==> config.mk <==
export PLATFORM = ihp-sg13g2
export DESIGN_NAME = ctrl_queue_fsm
export DESIGN_NICKNAME = d
export VERILOG_FILES = /design/src/rtl/ctrl_pkg.sv /design/src/rtl/instr_fifo.sv /design/src/rtl/ctrl_queue_fsm.sv
export SDC_FILE = /design/constraint.sdc
export NUM_CORES = 1
export LEC_CHECK = 0
export BUFFER_PORTS_ARGS = -buffer_cell sg13g2_buf_2
export CORE_MARGIN = 22
export CORE_UTILIZATION = 51
export DETAILED_ROUTE_END_ITERATION = 8
export PLACE_DENSITY = 0.8
export SLEW_MARGIN = 0
export SYNTH_ARGS = -nofsm -noshare
export SYNTH_HDL_FRONTEND = slang
export SYNTH_SLANG_ARGS = --single-unit
==> constraint.sdc <==
create_clock -name clk -period 1.37 [get_ports clk]
set_clock_uncertainty 0.15 [all_clocks]
set_input_delay 0.3425 -clock clk [delete_from_list [all_inputs] [get_ports clk]]
set_output_delay 0.3425 -clock clk [all_outputs]
set_load 0.005 [all_outputs]
==> src/rtl/ctrl_pkg.sv <==
// Shared types and constants for the instruction controller: FSM state
// encoding, the registered control-output bundle, ARM condition codes and
// the compare-class ALU opcode range.
package ctrl_pkg;

  typedef enum logic [2:0] {
    IDLE,
    ISSUE,
    COND,
    OPER,
    EXEC,
    WB,
    TRAP
  } state_e;

  // ARM condition field encodings (instruction bits [INSTR_W-1:INSTR_W-4]).
  localparam logic [3:0] CC_EQ = 4'h0;
  localparam logic [3:0] CC_NE = 4'h1;
  localparam logic [3:0] CC_CS = 4'h2;
  localparam logic [3:0] CC_CC = 4'h3;
  localparam logic [3:0] CC_MI = 4'h4;
  localparam logic [3:0] CC_PL = 4'h5;
  localparam logic [3:0] CC_VS = 4'h6;
  localparam logic [3:0] CC_VC = 4'h7;
  localparam logic [3:0] CC_HI = 4'h8;
  localparam logic [3:0] CC_LS = 4'h9;
  localparam logic [3:0] CC_GE = 4'hA;
  localparam logic [3:0] CC_LT = 4'hB;
  localparam logic [3:0] CC_GT = 4'hC;
  localparam logic [3:0] CC_LE = 4'hD;
  localparam logic [3:0] CC_AL = 4'hE;
  localparam logic [3:0] CC_NV = 4'hF;

  // TST/TEQ/CMP/CMN only update flags and never write the register file.
  localparam logic [3:0] ALU_CMP_LO = 4'd8;
  localparam logic [3:0] ALU_CMP_HI = 4'd11;

  // Every datapath strobe and control the FSM drives, registered as one unit.
  typedef struct packed {
    logic       write_pc;
    logic       write_ir;
    logic       write_reg;
    logic       la;
    logic       lb;
    logic       lc;
    logic       lf;
    logic       s_ctrl;
    logic       rm_imm_s_ctrl;
    logic [1:0] rs_imm_s_ctrl;
    logic [2:0] shift_op_ctrl;
    logic [3:0] alu_op_ctrl;
    logic       und_trap;
  } ctrl_t;

  // Returns 1 when condition field cc passes against flags {N,Z,C,V}.
  function automatic logic cond_pass(input logic [3:0] cc, input logic [3:0] nzcv);
    logic n, z, c, v;
    logic pass;
    {n, z, c, v} = nzcv;
    case (cc)
      CC_EQ:   pass = z;
      CC_NE:   pass = !z;
      CC_CS:   pass = c;
      CC_CC:   pass = !c;
      CC_MI:   pass = n;
      CC_PL:   pass = !n;
      CC_VS:   pass = v;
      CC_VC:   pass = !v;
      CC_HI:   pass = c && !z;
      CC_LS:   pass = !c || z;
      CC_GE:   pass = (n == v);
      CC_LT:   pass = (n != v);
      CC_GT:   pass = !z && (n == v);
      CC_LE:   pass = z || (n != v);
      CC_AL:   pass = 1'b1;
      CC_NV:   pass = 1'b0;
      default: pass = 1'b0;
    endcase
    return pass;
  endfunction

  // Compare-class opcodes suppress the register write-back.
  function automatic logic is_compare(input logic [3:0] alu_op);
    return (alu_op >= ALU_CMP_LO) && (alu_op <= ALU_CMP_HI);
  endfunction

endpackage

==> src/rtl/instr_fifo.sv <==
// Instruction prefetch queue: DEPTH entries of INSTR_W bits, power-of-two
// depth so pointers wrap naturally. No bypass: data pushed this cycle is
// visible at the head no earlier than the next cycle. clr_i empties the
// queue and drops any push in the same cycle. Reset is synchronous, active-low.
module instr_fifo #(
  parameter int DEPTH   = 4,
  parameter int INSTR_W = 32,
  localparam int PTR_W  = $clog2(DEPTH),
  localparam int OCC_W  = PTR_W + 1
) (
  input  logic               clk,
  input  logic               rst,
  input  logic               clr_i,
  input  logic               push_i,
  input  logic [INSTR_W-1:0] push_data_i,
  input  logic               pop_i,
  output logic [INSTR_W-1:0] head_o,
  output logic               full_o,
  output logic               empty_o,
  output logic [OCC_W-1:0]   occupancy_o
);

  logic [INSTR_W-1:0] mem_q [DEPTH];
  logic [PTR_W-1:0]   wr_ptr_q;
  logic [PTR_W-1:0]   rd_ptr_q;
  logic [OCC_W-1:0]   count_q;
  logic               do_push;
  logic               do_pop;

  assign full_o      = (count_q == OCC_W'(DEPTH));
  assign empty_o     = (count_q == '0);
  assign occupancy_o = count_q;
  assign head_o      = mem_q[rd_ptr_q];

  // A full queue refuses pushes even when a pop frees a slot this cycle.
  assign do_push = push_i && !full_o && !clr_i;
  assign do_pop  = pop_i && !empty_o && !clr_i;

  // Storage array: written on accepted pushes only.
  // NOTE: the data array is deliberately not reset; the pointers and count
  // alone define which entries are valid, so clearing it would only add logic.
  always_ff @(posedge clk) begin
    if (do_push) begin
      mem_q[wr_ptr_q] <= push_data_i;
    end
  end

  // Pointer and fill-level bookkeeping.
  // NOTE: sequential state uses non-blocking assignments so every flop sees
  // the pre-edge value of every other flop, independent of statement order.
  always_ff @(posedge clk) begin
    if (!rst) begin
      wr_ptr_q <= '0;
      rd_ptr_q <= '0;
      count_q  <= '0;
    end else if (clr_i) begin
      wr_ptr_q <= '0;
      rd_ptr_q <= '0;
      count_q  <= '0;
    end else begin
      if (do_push) begin
        wr_ptr_q <= wr_ptr_q + PTR_W'(1);
      end
      if (do_pop) begin
        rd_ptr_q <= rd_ptr_q + PTR_W'(1);
      end
      case ({do_push, do_pop})
        2'b10:   count_q <= count_q + OCC_W'(1);
        2'b01:   count_q <= count_q - OCC_W'(1);
        default: count_q <= count_q;
      endcase
    end
  end

endmodule

==> src/rtl/ctrl_queue_fsm.sv <==
// Multi-cycle instruction controller. Instructions arrive through a
// ready/valid push into instr_fifo, are issued one at a time onto cur_ir,
// condition-checked against flags_nzcv, then sequenced through
// OPER/EXEC/WB (or TRAP for undefined instructions). All strobes are
// registered alongside the state, so each strobe is high during the cycle
// its state is current. Reset is synchronous, active-low.
// Optional feature: define CTRL_PERF_CNT_EN to build the retired/skipped
// performance counters; otherwise both counter ports are tied to zero.
module ctrl_queue_fsm
  import ctrl_pkg::*;
#(
  parameter int INSTR_W = 32,
  parameter int DEPTH   = 4,
  parameter int CNT_W   = 16
) (
  input  logic                   clk,
  input  logic                   rst,
  input  logic [INSTR_W-1:0]     in_instr,
  input  logic                   in_valid,
  output logic                   in_ready,
  input  logic                   flush,
  input  logic [3:0]             flags_nzcv,
  input  logic                   rm_imm_s,
  input  logic [1:0]             rs_imm_s,
  input  logic [2:0]             shift_op,
  input  logic [3:0]             alu_op,
  input  logic                   s_bit,
  input  logic                   und_ins,
  output logic [INSTR_W-1:0]     cur_ir,
  output logic [$clog2(DEPTH):0] occupancy,
  output logic                   write_pc,
  output logic                   write_ir,
  output logic                   write_reg,
  output logic                   LA,
  output logic                   LB,
  output logic                   LC,
  output logic                   LF,
  output logic                   S_ctrl,
  output logic                   rm_imm_s_ctrl,
  output logic [1:0]             rs_imm_s_ctrl,
  output logic [2:0]             Shift_OP_ctrl,
  output logic [3:0]             ALU_OP_ctrl,
  output logic                   und_trap,
  output logic [CNT_W-1:0]       retired_cnt,
  output logic [CNT_W-1:0]       skipped_cnt
);

  state_e             state_q, state_d;
  ctrl_t              ctrl_q, ctrl_d;
  logic [INSTR_W-1:0] cur_ir_q, cur_ir_d;

  logic               fifo_pop;
  logic               fifo_full;
  logic               fifo_empty;
  logic [INSTR_W-1:0] fifo_head;
  logic               cc_pass;

  // Prefetch queue; flush clears it and drops any same-cycle push.
  instr_fifo #(
    .DEPTH   (DEPTH),
    .INSTR_W (INSTR_W)
  ) u_fifo (
    .clk         (clk),
    .rst         (rst),
    .clr_i       (flush),
    .push_i      (in_valid),
    .push_data_i (in_instr),
    .pop_i       (fifo_pop),
    .head_o      (fifo_head),
    .full_o      (fifo_full),
    .empty_o     (fifo_empty),
    .occupancy_o (occupancy)
  );

  assign in_ready = !fifo_full;

  // cur_ir is stable from COND onward, so its condition field is valid here.
  assign cc_pass = cond_pass(cur_ir_q[INSTR_W-1 -: 4], flags_nzcv);

  // Next-state and next-strobe decode. Strobes are computed for the state
  // being entered, so they appear in the same cycle as that state.
  // NOTE: every variable gets a default at the top of this block so no path
  // leaves one unassigned, which would otherwise infer a latch.
  always_comb begin
    state_d  = state_q;
    ctrl_d   = '0;
    cur_ir_d = cur_ir_q;
    fifo_pop = 1'b0;

    unique case (state_q)
      IDLE: begin
        if (!fifo_empty) begin
          state_d         = ISSUE;
          ctrl_d.write_ir = 1'b1;
        end
      end

      ISSUE: begin
        fifo_pop = 1'b1;
        cur_ir_d = fifo_head;
        state_d  = COND;
      end

      COND: begin
        if (!cc_pass) begin
          state_d = IDLE;
        end else if (und_ins) begin
          state_d         = TRAP;
          ctrl_d.und_trap = 1'b1;
          ctrl_d.write_pc = 1'b1;
        end else begin
          state_d              = OPER;
          ctrl_d.la            = 1'b1;
          ctrl_d.lb            = 1'b1;
          ctrl_d.rm_imm_s_ctrl = rm_imm_s;
          ctrl_d.rs_imm_s_ctrl = rs_imm_s;
        end
      end

      OPER: begin
        state_d              = EXEC;
        ctrl_d.lc            = 1'b1;
        ctrl_d.shift_op_ctrl = shift_op;
        ctrl_d.alu_op_ctrl   = alu_op;
        ctrl_d.lf            = s_bit;
        ctrl_d.s_ctrl        = s_bit;
      end

      EXEC: begin
        state_d          = WB;
        ctrl_d.write_pc  = 1'b1;
        ctrl_d.write_reg = !is_compare(alu_op);
      end

      WB: begin
        if (!fifo_empty) begin
          state_d         = ISSUE;
          ctrl_d.write_ir = 1'b1;
        end else begin
          state_d = IDLE;
        end
      end

      TRAP: begin
        state_d = IDLE;
      end

      default: begin
        state_d = IDLE;
      end
    endcase

    // Flush discards the in-flight instruction; strobes registered for the
    // current cycle have already been emitted and simply drop next cycle.
    if (flush) begin
      state_d  = IDLE;
      ctrl_d   = '0;
      cur_ir_d = '0;
      fifo_pop = 1'b0;
    end
  end

  // State, in-flight instruction and strobes advance together; reset wins.
  always_ff @(posedge clk) begin
    if (!rst) begin
      state_q  <= IDLE;
      ctrl_q   <= '0;
      cur_ir_q <= '0;
    end else begin
      state_q  <= state_d;
      ctrl_q   <= ctrl_d;
      cur_ir_q <= cur_ir_d;
    end
  end

  assign cur_ir        = cur_ir_q;
  assign write_pc      = ctrl_q.write_pc;
  assign write_ir      = ctrl_q.write_ir;
  assign write_reg     = ctrl_q.write_reg;
  assign LA            = ctrl_q.la;
  assign LB            = ctrl_q.lb;
  assign LC            = ctrl_q.lc;
  assign LF            = ctrl_q.lf;
  assign S_ctrl        = ctrl_q.s_ctrl;
  assign rm_imm_s_ctrl = ctrl_q.rm_imm_s_ctrl;
  assign rs_imm_s_ctrl = ctrl_q.rs_imm_s_ctrl;
  assign Shift_OP_ctrl = ctrl_q.shift_op_ctrl;
  assign ALU_OP_ctrl   = ctrl_q.alu_op_ctrl;
  assign und_trap      = ctrl_q.und_trap;

`ifdef CTRL_PERF_CNT_EN
  logic [CNT_W-1:0] retired_q;
  logic [CNT_W-1:0] skipped_q;
  logic             retire_evt;
  logic             skip_evt;

  // A flushed instruction is neither retired nor skipped.
  assign retire_evt = (state_q == WB) && !flush;
  assign skip_evt   = (state_q == COND) && !cc_pass && !flush;

  // Free-running event counters, wrapping at 2^CNT_W.
  always_ff @(posedge clk) begin
    if (!rst) begin
      retired_q <= '0;
      skipped_q <= '0;
    end else begin
      if (retire_evt) begin
        retired_q <= retired_q + CNT_W'(1);
      end
      if (skip_evt) begin
        skipped_q <= skipped_q + CNT_W'(1);
      end
    end
  end

  assign retired_cnt = retired_q;
  assign skipped_cnt = skipped_q;
`else
  assign retired_cnt = '0;
  assign skipped_cnt = '0;
`endif

endmodule

==> results of run 1 <==
[where the power goes]
part / internal (uW) / switching (uW)
sequential: 8020 / 173
clock: 3470 / 1690
combinational: 496 / 294
[critical path: cells and delay by family, from the launching register on]
family          cells  cell delay, ns
flops               1            0.17
simple gates        3            0.38
buf+inv             3            0.30
mux                 1            0.16
compound gates      1            0.07
[stage by stage]
stage               instance area [um^2]  worst slack (ns)  total power, uW
global placement                   18300            -0.119             8950
floorplan                          17400            0.0213             8780
global route                       20200           -0.0568            14500
finish                             20200           0.00915            14100
CTS                                20000           0.00115            14200
detailed placement                 18300            -0.145             8990
[synthesized netlist by cell type (4+ instances only)]
library cell / number / area [um^2]
buf_4: 11 / 160
buf_8: 8 / 189
nor2_1: 9 / 65.3
nand2b_1: 4 / 36.3
xnor2_1: 6 / 87.1
mux2_1: 131 / 2380
o21ai_1: 8 / 72.6
a221oi_1: 4 / 58.1
nor3_1: 7 / 63.5
buf_16: 8 / 363
nand2_1: 71 / 515
buf_1: 43 / 312
inv_1: 11 / 59.9
and2_1: 13 / 118
nor2b_1: 4 / 36.3
dfrbpq_1: 187 / 9160
a21oi_1: 39 / 354
mux4_1: 32 / 1220
buf_2: 11 / 99.8
nand3_1: 6 / 54.4
[worst paths after layout]
| path | slack (ns) | cells after the start | end | start |
|---|---|---|---|---|
| hold reg to reg | 0.15 | 2 | cur_ir[8] | cur_ir[8] |
| setup reg to reg | 0.009 | 8 | u_fifo.mem_q[0][22] | u_fifo.occupancy_o[2] |
| hold / removal | 0.03 | 2 | rm_imm_s_ctrl | und_ins |
| setup / recovery | 0.009 | 8 | u_fifo.mem_q[0][22] | u_fifo.occupancy_o[2] |
[what timing repair did]
item	CTS	global route
hold endpoints to repair	11	0
resized for setup	3	11
hold buffers	11	0
pin swaps	0	4
endpoints found under the setup margin	8	126
setup buffers	1	9
[routing by layer]
layer / up-vias / global-route usage, % / wire length [um]
Metal1: 2960 / - / -
Metal4: 2 / 0 / 341
Metal2: 2407 / 18.6 / 14700
Metal3: 53 / 13.2 / 13200
Metal5: - / 0 / 9
[area by class of cell]
class                           instances  area (um^2)  share of cell area, %
Sequential cell                       187         9160                   45.3
Clock buffer                           49         1500                   7.44
Timing Repair Buffer                  200         2420                   12.0
Clock inverter                          5         27.2                  0.135
Tie cell                              219         1590                   7.86
Inverter                               12         67.1                  0.332
Multi-Input combinational cell        361         5440                   26.9
[placed cells by master (no fill, tap or decap), types with 4 or more instances in the layout]
cell type and instances:
nor2_1 9, nand3_1 6, nor2b_1 4, a221oi_1 4, tiehi 187, buf_4 6
tielo 32, and2_1 13, mux2_1 131, buf_16 25, dlygate4sd3_1 11, inv_1 16
buf_2 122, xnor2_1 6, nor3_1 7, a21oi_1 39, dfrbpq_1 185, nand2_1 70
buf_8 49, buf_1 36, mux4_1 32, o21ai_1 8
[logic make-up after synthesis]
family | synth area share, %
AO/OA/AOI/OAI | 3.24
buffers and inverters | 7.53
other | 0.0919
multiplexers | 22.8
AND/OR/NAND/NOR | 7.57
flip-flops | 58.0
XOR/XNOR | 0.827
==> impl_metrics.tcl, run 1 <==
set metrics [dict create \
    status "finished with violations" \
    violations "fanout limit" \
    startpoint_type "register" \
    cp-end-kind "register" \
    nNetsFinal 1082 \
    max_stage_delay_ns 0.17 \
    layout.cells.non_filler 1033 \
    regMostFlops "u_fifo.mem_q" \
    cts_root_buf "buf_8" \
    insertedDiodeCount 0 \
    route.vias.total 5422 \
    cts_buffers 49 \
    io_pins 139 \
    utilization_pct 66.2 \
    numClockSinks 187 \
    tns_ns 0 \
    antenna_found_initial 0 \
    hold_viol 0 \
    drv_fanout 1 \
    start_util_pct 51.7 \
    place_congestion 0.578 \
    ir_worst_vdd_mv 5.01 \
    drc 0 \
    drt_iter0_markers 194 \
    ant_nets 0 \
    crit_chain "nor2b_2 > buf_2 > a21oi_2 > nor2b_2 > nor2b_2 > buf_8 > buf_16 > mux2_1" \
    grt-ovfl-total 0 \
    layout-drive-gt1-share_pct 21.4 \
    worstSetupPathType "reg -> reg" \
    die_y_um 220 \
    grt_pass1_wl_mm 43.0 \
    grt_setup_unrepaired "yes" \
    clock_latency_ns 0.37 \
    arrival_ns 1.46 \
    cts_tree "built" \
    path_max_fanout 8 \
    hold_slack_ns 0.0303 \
    cp_common_cell "nor2b_2" \
    grt_pass1_vias 6106 \
    min_path_type "in -> reg" \
    period_minus_slack_ns 1.36 \
    yosysSeqAreaShare_pct 58.0 \
    tightest_slew_ns 0.331 \
    design.die.area_um2 48400 \
    drv_cap 0 \
    synthCells 643 \
    syn_area_per_cell_um2 24.6 \
    viasPerCell 5.25 \
    clock.fmax_mhz 735 \
    taps 0 \
    synth_cell_types 38 \
    port_buffers 106 \
    required_ns 1.47 \
    place_inst 958 \
    synth_area_um2 15800 \
    setup_viol 0 \
    syn2layout_area_growth_pct 28.0 \
    hpwlAfterDp_mm 21.1 \
    grt_max_degree 17 \
    track_usage_pct 7.82 \
    finalCritPeriodShare_pct 99.3 \
    slew_viol_final 0 \
    drt_wl_total_mm 28.2 \
    synth-seq-cells 187 \
    ys_warn_count 1 \
    core_um2 30500 \
    slew-limit-headroom_pct 86.8 \
    cts_max_level 5 \
    drt_pre_antenna_iters 4 \
    wl_per_cell_um 27.3 \
    synth_top_flop_cell "dfrbpq_1" \
    leakagePower_uw 0.809 \
    crit_slowest_cell "dfrbpq_1" \
    p_per_area_nw_per_um2 700 \
    largest_register_ffs 128 \
    rows 46 \
    clk_path_buf_depth 3 \
    die_w_um 220 \
    fillCellCount 1352 \
    clkTransAtPathRegs_ns 0.03 \
]
Note: power is estimated with default switching activity, not from simulation.
==> inputs of run 2 (changes only) <==
--- a/config.mk
+++ b/config.mk
@@ -10,6 +10,7 @@
 export CORE_UTILIZATION = 51
 export DETAILED_ROUTE_END_ITERATION = 8
 export PLACE_DENSITY = 0.8
+export RECOVER_POWER = 25
 export SLEW_MARGIN = 0
 export SYNTH_ARGS = -nofsm -noshare
 export SYNTH_HDL_FRONTEND = slang
==> constraint.sdc (replaced) <==
create_clock -name clk -period 1.37 [get_ports clk]
set_clock_uncertainty 0.15 [all_clocks]
set_input_delay 0.0685 -clock clk [delete_from_list [all_inputs] [get_ports clk]]
set_output_delay 0.0685 -clock clk [all_outputs]
set_load 0.005 [all_outputs]
==> run 2 against run 1 <==
Effect of this change:
- the flow still finishes with violations (fanout limit)
- first-iteration DRC count is 4.1% higher
- critical path type unchanged
- die area stayed put
- register-to-register slack better by 0.04 ns
- setup slack better by 0.042 ns
- combinational power is 5.1% higher
- non-clock buffer count is 25 higher
==> impl_metrics.tcl, run 2 (same netlist as run 1, synthesis figures left out) <==
set metrics [dict create \
    arrival_ns 1.42 \
    ant_nets 0 \
    status "finished with violations" \
    r2r_end "state_q[1]" \
    tightest_slew_ns 0.231 \
    path_max_fanout 8 \
    drc 0 \
    stdcell_area_um2 20400 \
    grt_setup_unrepaired "no" \
    layout-drive-gt1-share_pct 15.9 \
    largest_register_ffs 128 \
    antenna_found_initial 0 \
    clkTransAtPathRegs_ns 0.03 \
    cts_root_buf "buf_8" \
    cts_max_level 5 \
    wirelength_metal2_mm 15.2 \
    placed_area_um2 18000 \
    min_path_type "in -> reg" \
    start_util_pct 51.7 \
    taps 0 \
    drt_iter0_markers 202 \
    final_common_cell "tiehi" \
    cp-end-kind "register" \
    clock_latency_ns 0.37 \
    layout.cells.non_filler 1058 \
    hpwlAfterDp_mm 20.8 \
    hold_viol 0 \
    rows 46 \
    metal3_length_mm 12.8 \
    syn2layout_area_growth_pct 29.1 \
    grt-ovfl-total 0 \
    slew-limit-headroom_pct 90.8 \
    wl_per_cell_um 26.7 \
    crit_chain "buf_8 > nor3_2 > o21ai_1 > a21o_1 > a221oi_1 > buf_4 > o21ai_1" \
    hold_slack_ns 0.0679 \
    cp.depth 7 \
    drv_fanout 1 \
    clock.fmax_mhz 758 \
    r2r_cells 7 \
    design.die.area_um2 48400 \
    crit_slowest_cell "dfrbpq_2" \
    die_w_um 220 \
    cts_tree "built" \
    setup_viol 0 \
    nNetsFinal 1107 \
    worstSetupPathType "reg -> reg" \
    place_congestion 0.578 \
    critPathCapture "state_q[1]" \
    leakagePower_uw 0.798 \
    viasPerCell 5.17 \
    ir_worst_vdd_mv 11.3 \
    max_stage_delay_ns 0.21 \
    path_delay_family "compound AO/OA/AOI/OAI gates" \
    grt_max_degree 17 \
    rr_startpoint "cur_ir[28]" \
    period_minus_slack_ns 1.32 \
    insertedDiodeCount 0 \
    track_usage_pct 7.90 \
    violations "fanout limit" \
    reg2reg_slack_ns 0.05 \
    final_cell_mix "187 x tiehi, 184 x dfrbpq_1, 131 x mux2_1" \
    place_inst 949 \
    regMostFlops "u_fifo.mem_q" \
    numClockSinks 187 \
    required_ns 1.47 \
    critPathLaunch "cur_ir[28]" \
    drv_cap 0 \
    wl_metal4_um 279 \
    finalCritPeriodShare_pct 96.3 \
    route.vias.total 5466 \
    clk_path_buf_depth 3 \
    drt_wl_total_mm 28.3 \
    p_per_area_nw_per_um2 695 \
    startpoint_type "register" \
    cp_common_cell "o21ai_1" \
    core_um2 30500 \
    tns_ns 0 \
    die_y_um 220 \
    port_buffers 106 \
    grt_pass1_wl_mm 43.6 \
    grt_pass1_vias 6090 \
    io_pins 139 \
    critical_path_buf_inv_count 2 \
    slew_viol_final 0 \
    cts_buffers 49 \
    drt_pre_antenna_iters 4 \
]
[run 2: per-stage QoR]
| stage | util [%] | setup WS, ns | power [uW] |
|---|---|---|---|
| after floorplan | - | 0.104 | 8780 |
| after global placement | 58.9 | 0.0239 | 8940 |
| after detailed placement | 58.9 | -0.00394 | 8970 |
| after CTS | 66.8 | 0.0182 | 14200 |
| after global routing | 66.8 | 0.000244 | 14600 |
| final | 66.8 | 0.0508 | 14200 |
[run 2: cell type report]
type,instances,area [um^2]
Clock buffer,49,1500
Clock inverter,5,27.2
Multi-Input combinational cell,361,5450
Fill cell,1339,10200
Tie cell,219,1590
Inverter,12,68.9
Timing Repair Buffer,225,2590
Sequential cell,187,9170
[run 2: worst reg2reg max path, delay by kind of cell (launching register included)]
kind	cells	stage delay, ns
DFF	1	0.21
AOI/OAI and AO/OA	4	0.46
buffers and inverters	2	0.28
and+or+nand+nor	1	0.08
[run 2: power by group]
group / switching [uW] / internal [uW]
Clock: 1680 / 3470
Sequential: 171 / 8020
Combinational: 298 / 532
Total: 2150 / 12000
[run 2: routing by layer]
metal   global-route usage, %  share of wire [%]  vias to the layer above
Metal1                      -                  -                     3014
Metal2                   19.6                 54                     2408
Metal3                   12.6                 45                       44
Metal4                  0.101               0.99                        0
Metal5                      0                  0                        -
[run 2: timing repair]
item / in CTS / in global routing
gates resized for setup: 3 / 13
hold endpoints to repair: 155 / 0
pin swaps: 1 / 2
setup endpoints to repair: 20 / 60
setup buffers: 3 / 3
hold buffers: 49 / 0
[run 2: how the worst min path moves through the flow]
stage | startpoint | to | depth (start not counted)
final | alu_op[0] | ALU_OP_ctrl[0] | 3
after global placement | alu_op[1] | ALU_OP_ctrl[1] | 2
after global routing | alu_op[0] | ALU_OP_ctrl[0] | 3
after CTS | flags_nzcv[1] | state_q[2] | 5
after floorplan | alu_op[0] | ALU_OP_ctrl[0] | 1
after detailed placement | shift_op[2] | Shift_OP_ctrl[2] | 2
==> inputs of run 3 (changes only) <==
--- a/config.mk
+++ b/config.mk
@@ -6,8 +6,10 @@
 export NUM_CORES = 1
 export LEC_CHECK = 0
 export BUFFER_PORTS_ARGS = -buffer_cell sg13g2_buf_2
+export CELL_PAD_IN_SITES_DETAIL_PLACEMENT = 2
+export CELL_PAD_IN_SITES_GLOBAL_PLACEMENT = 2
 export CORE_MARGIN = 22
-export CORE_UTILIZATION = 51
+export CORE_UTILIZATION = 38
 export DETAILED_ROUTE_END_ITERATION = 8
 export PLACE_DENSITY = 0.8
 export RECOVER_POWER = 25
==> run 3 against run 2 <==
Effect of this change:
- the run still ends with fanout limit unresolved
- die area up 27%
- critical path type unchanged
- highest routed layer unchanged
- sequential share of layout area down 0.49 points
- routed wire length up 14%
- worst hold slack better by 0.0043 ns
- register-to-register slack about the same
- non-clock buffer count up 16
- via count up 3.4%
- core utilization down 16 points
- setup slack worse by 0.010 ns
- global-route usage down 0.86 points
==> impl_metrics.tcl, run 3 (same netlist as run 1, synthesis figures left out) <==
set metrics [dict create \
    worstSetupPathType "reg -> reg" \
    cp-end-kind "register" \
    cts_max_level 5 \
    arrival_ns 1.44 \
    wirelength_metal2_mm 17.7 \
    clock_latency_ns 0.38 \
    grt-ovfl-total 0 \
    metal3_length_mm 14.3 \
    hold_slack_ns 0.0722 \
    ir_worst_vdd_mv 16.5 \
    clk_path_buf_depth 3 \
    start_util_pct 38.8 \
    rows 53 \
    p_sw_share_pct 15.6 \
    regMostFlops "u_fifo.mem_q" \
    dpl_worst_slack_ns 0.00115 \
    antenna_found_initial 0 \
    track_usage_pct 7.04 \
    drc 0 \
    drv_fanout 1 \
    final_common_cell "tiehi" \
    period_minus_slack_ns 1.33 \
    place_congestion 0.579 \
    combPwrFrac_pct 6.1 \
    tns_ns 0 \
    hold_viol 0 \
    syn2layout_area_growth_pct 30.5 \
    die_w_um 248 \
    fin_ws_ns 0.0406 \
    cts_tree "built" \
    cts_root_buf "buf_8" \
    max_stage_delay_ns 0.20 \
    drt_pre_antenna_iters 4 \
    finalCritPeriodShare_pct 97.0 \
    wl_metal4_um 178 \
    setup_viol 0 \
    drv_cap 0 \
    drt_iter0_markers 179 \
    grt_max_degree 17 \
    utilization_pct 50.6 \
    insertedDiodeCount 0 \
    internal_power_uw 12000 \
    startpoint_type "register" \
    clock.fmax_mhz 752 \
    viasPerCell 5.26 \
    crit_slowest_cell "a221oi_1" \
    clkTransAtPathRegs_ns 0.03 \
    numClockSinks 187 \
    cts_buffers 49 \
    finalPower_uw 14300 \
    wl_per_cell_um 30.0 \
    slew-limit-headroom_pct 84.8 \
    seqPwrFrac_pct 57.4 \
    route.vias.total 5651 \
    ant_nets 0 \
    p_per_area_nw_per_um2 692 \
    min_path_type "in -> reg" \
    design.die.area_um2 61500 \
    drt_wl_total_mm 32.2 \
    nNetsFinal 1123 \
    violations "fanout limit" \
    required_ns 1.48 \
    cp_common_cell "o21ai_1" \
    port_buffers 106 \
    layout-drive-gt1-share_pct 15.5 \
    core_um2 40800 \
    path_max_fanout 8 \
    switchingPower_uw 2230 \
    grt_pass1_wl_mm 49.3 \
    power_frac_clock_pct 36.5 \
    final_cell_mix "187 x tiehi, 184 x dfrbpq_1, 131 x mux2_1" \
    slew_viol_final 0 \
    crit_chain "buf_2 > nor3_2 > o21ai_1 > a21o_1 > a221oi_1 > buf_4 > o21ai_1" \
    io_pins 139 \
    grt_pass1_vias 6517 \
    leakagePower_uw 1.39 \
    largest_register_ffs 128 \
    die_y_um 248 \
    status "finished with violations" \
    tightest_slew_ns 0.381 \
    taps 0 \
    hpwlAfterDp_mm 23.9 \
]
[run 3: cell types whose count changed in the layout (fill, tap and decap cells not counted), sizes merged]
cell / previous run / this run
buf: 225 / 240
dlygate4sd2: 0 / 1
[run 3: final timing paths]
| kind | depth (start not counted) | start | endpoint | slack [ns] |
|---|---|---|---|---|
| max | 7 | cur_ir[28] | state_q[0] | 0.04 |
| min | 3 | shift_op[1] | Shift_OP_ctrl[1] | 0.07 |
| max reg2reg | 7 | cur_ir[28] | state_q[0] | 0.04 |
| min reg2reg | 2 | cur_ir[27] | cur_ir[27] | 0.15 |
[run 3: layer usage]
| layer | global-route usage, % | vias up | part of all wire, % |
|---|---|---|---|
| Metal3 | 11.2 | 23 | 44 |
| Metal1 | - | 3046 | - |
| Metal5 | 0 | - | 0 |
| Metal2 | 17.6 | 2582 | 55 |
| Metal4 | 0 | 0 | 0.55 |
[run 3: power groups by stage]
stage          sequential, uW  clock [uW]  combinational (uW)
2_1_floorplan            8180           0                 603
3_3_place_gp             8240           0                 729
3_5_place_dp             8260           0                 748
4_1_cts                  8200        5290                 851
5_1_grt                  8230        5530                 948
6_report                 8190        5210                 865
[run 3: through the flow]
stage,std cells,instance area (um^2)
4_1_cts,1067,20600
3_3_place_gp,960,18300
6_report,1074,20600
2_1_floorplan,860,17400
3_5_place_dp,961,18300
5_1_grt,1074,20600
[run 3: timing repair]
action,4_1_cts,5_1_grt
pin swaps,1,2
gates resized for setup,1,12
hold endpoints to repair,151,0
setup buffers,2,7
hold buffers,50,0
setup endpoints to repair,3,52
[run 3: cell type report]
| type | count | area [um^2] |
|---|---|---|
| fillers | 2410 | 20200 |
| inverters | 12 | 67.1 |
| tie cells | 219 | 1590 |
| multi-input cells | 361 | 5430 |
| flip-flops and latches | 187 | 9170 |
| clock inverters | 5 | 27.2 |
| repair buffers | 241 | 2830 |
| clock buffers | 49 | 1500 |
[run 3: worst max-delay path: cells and delay by family (launching register included)]
family          cells  cell delay (ns)
buf+inv             2             0.28
compound gates      4             0.49
simple gates        1             0.11
flops               1             0.19
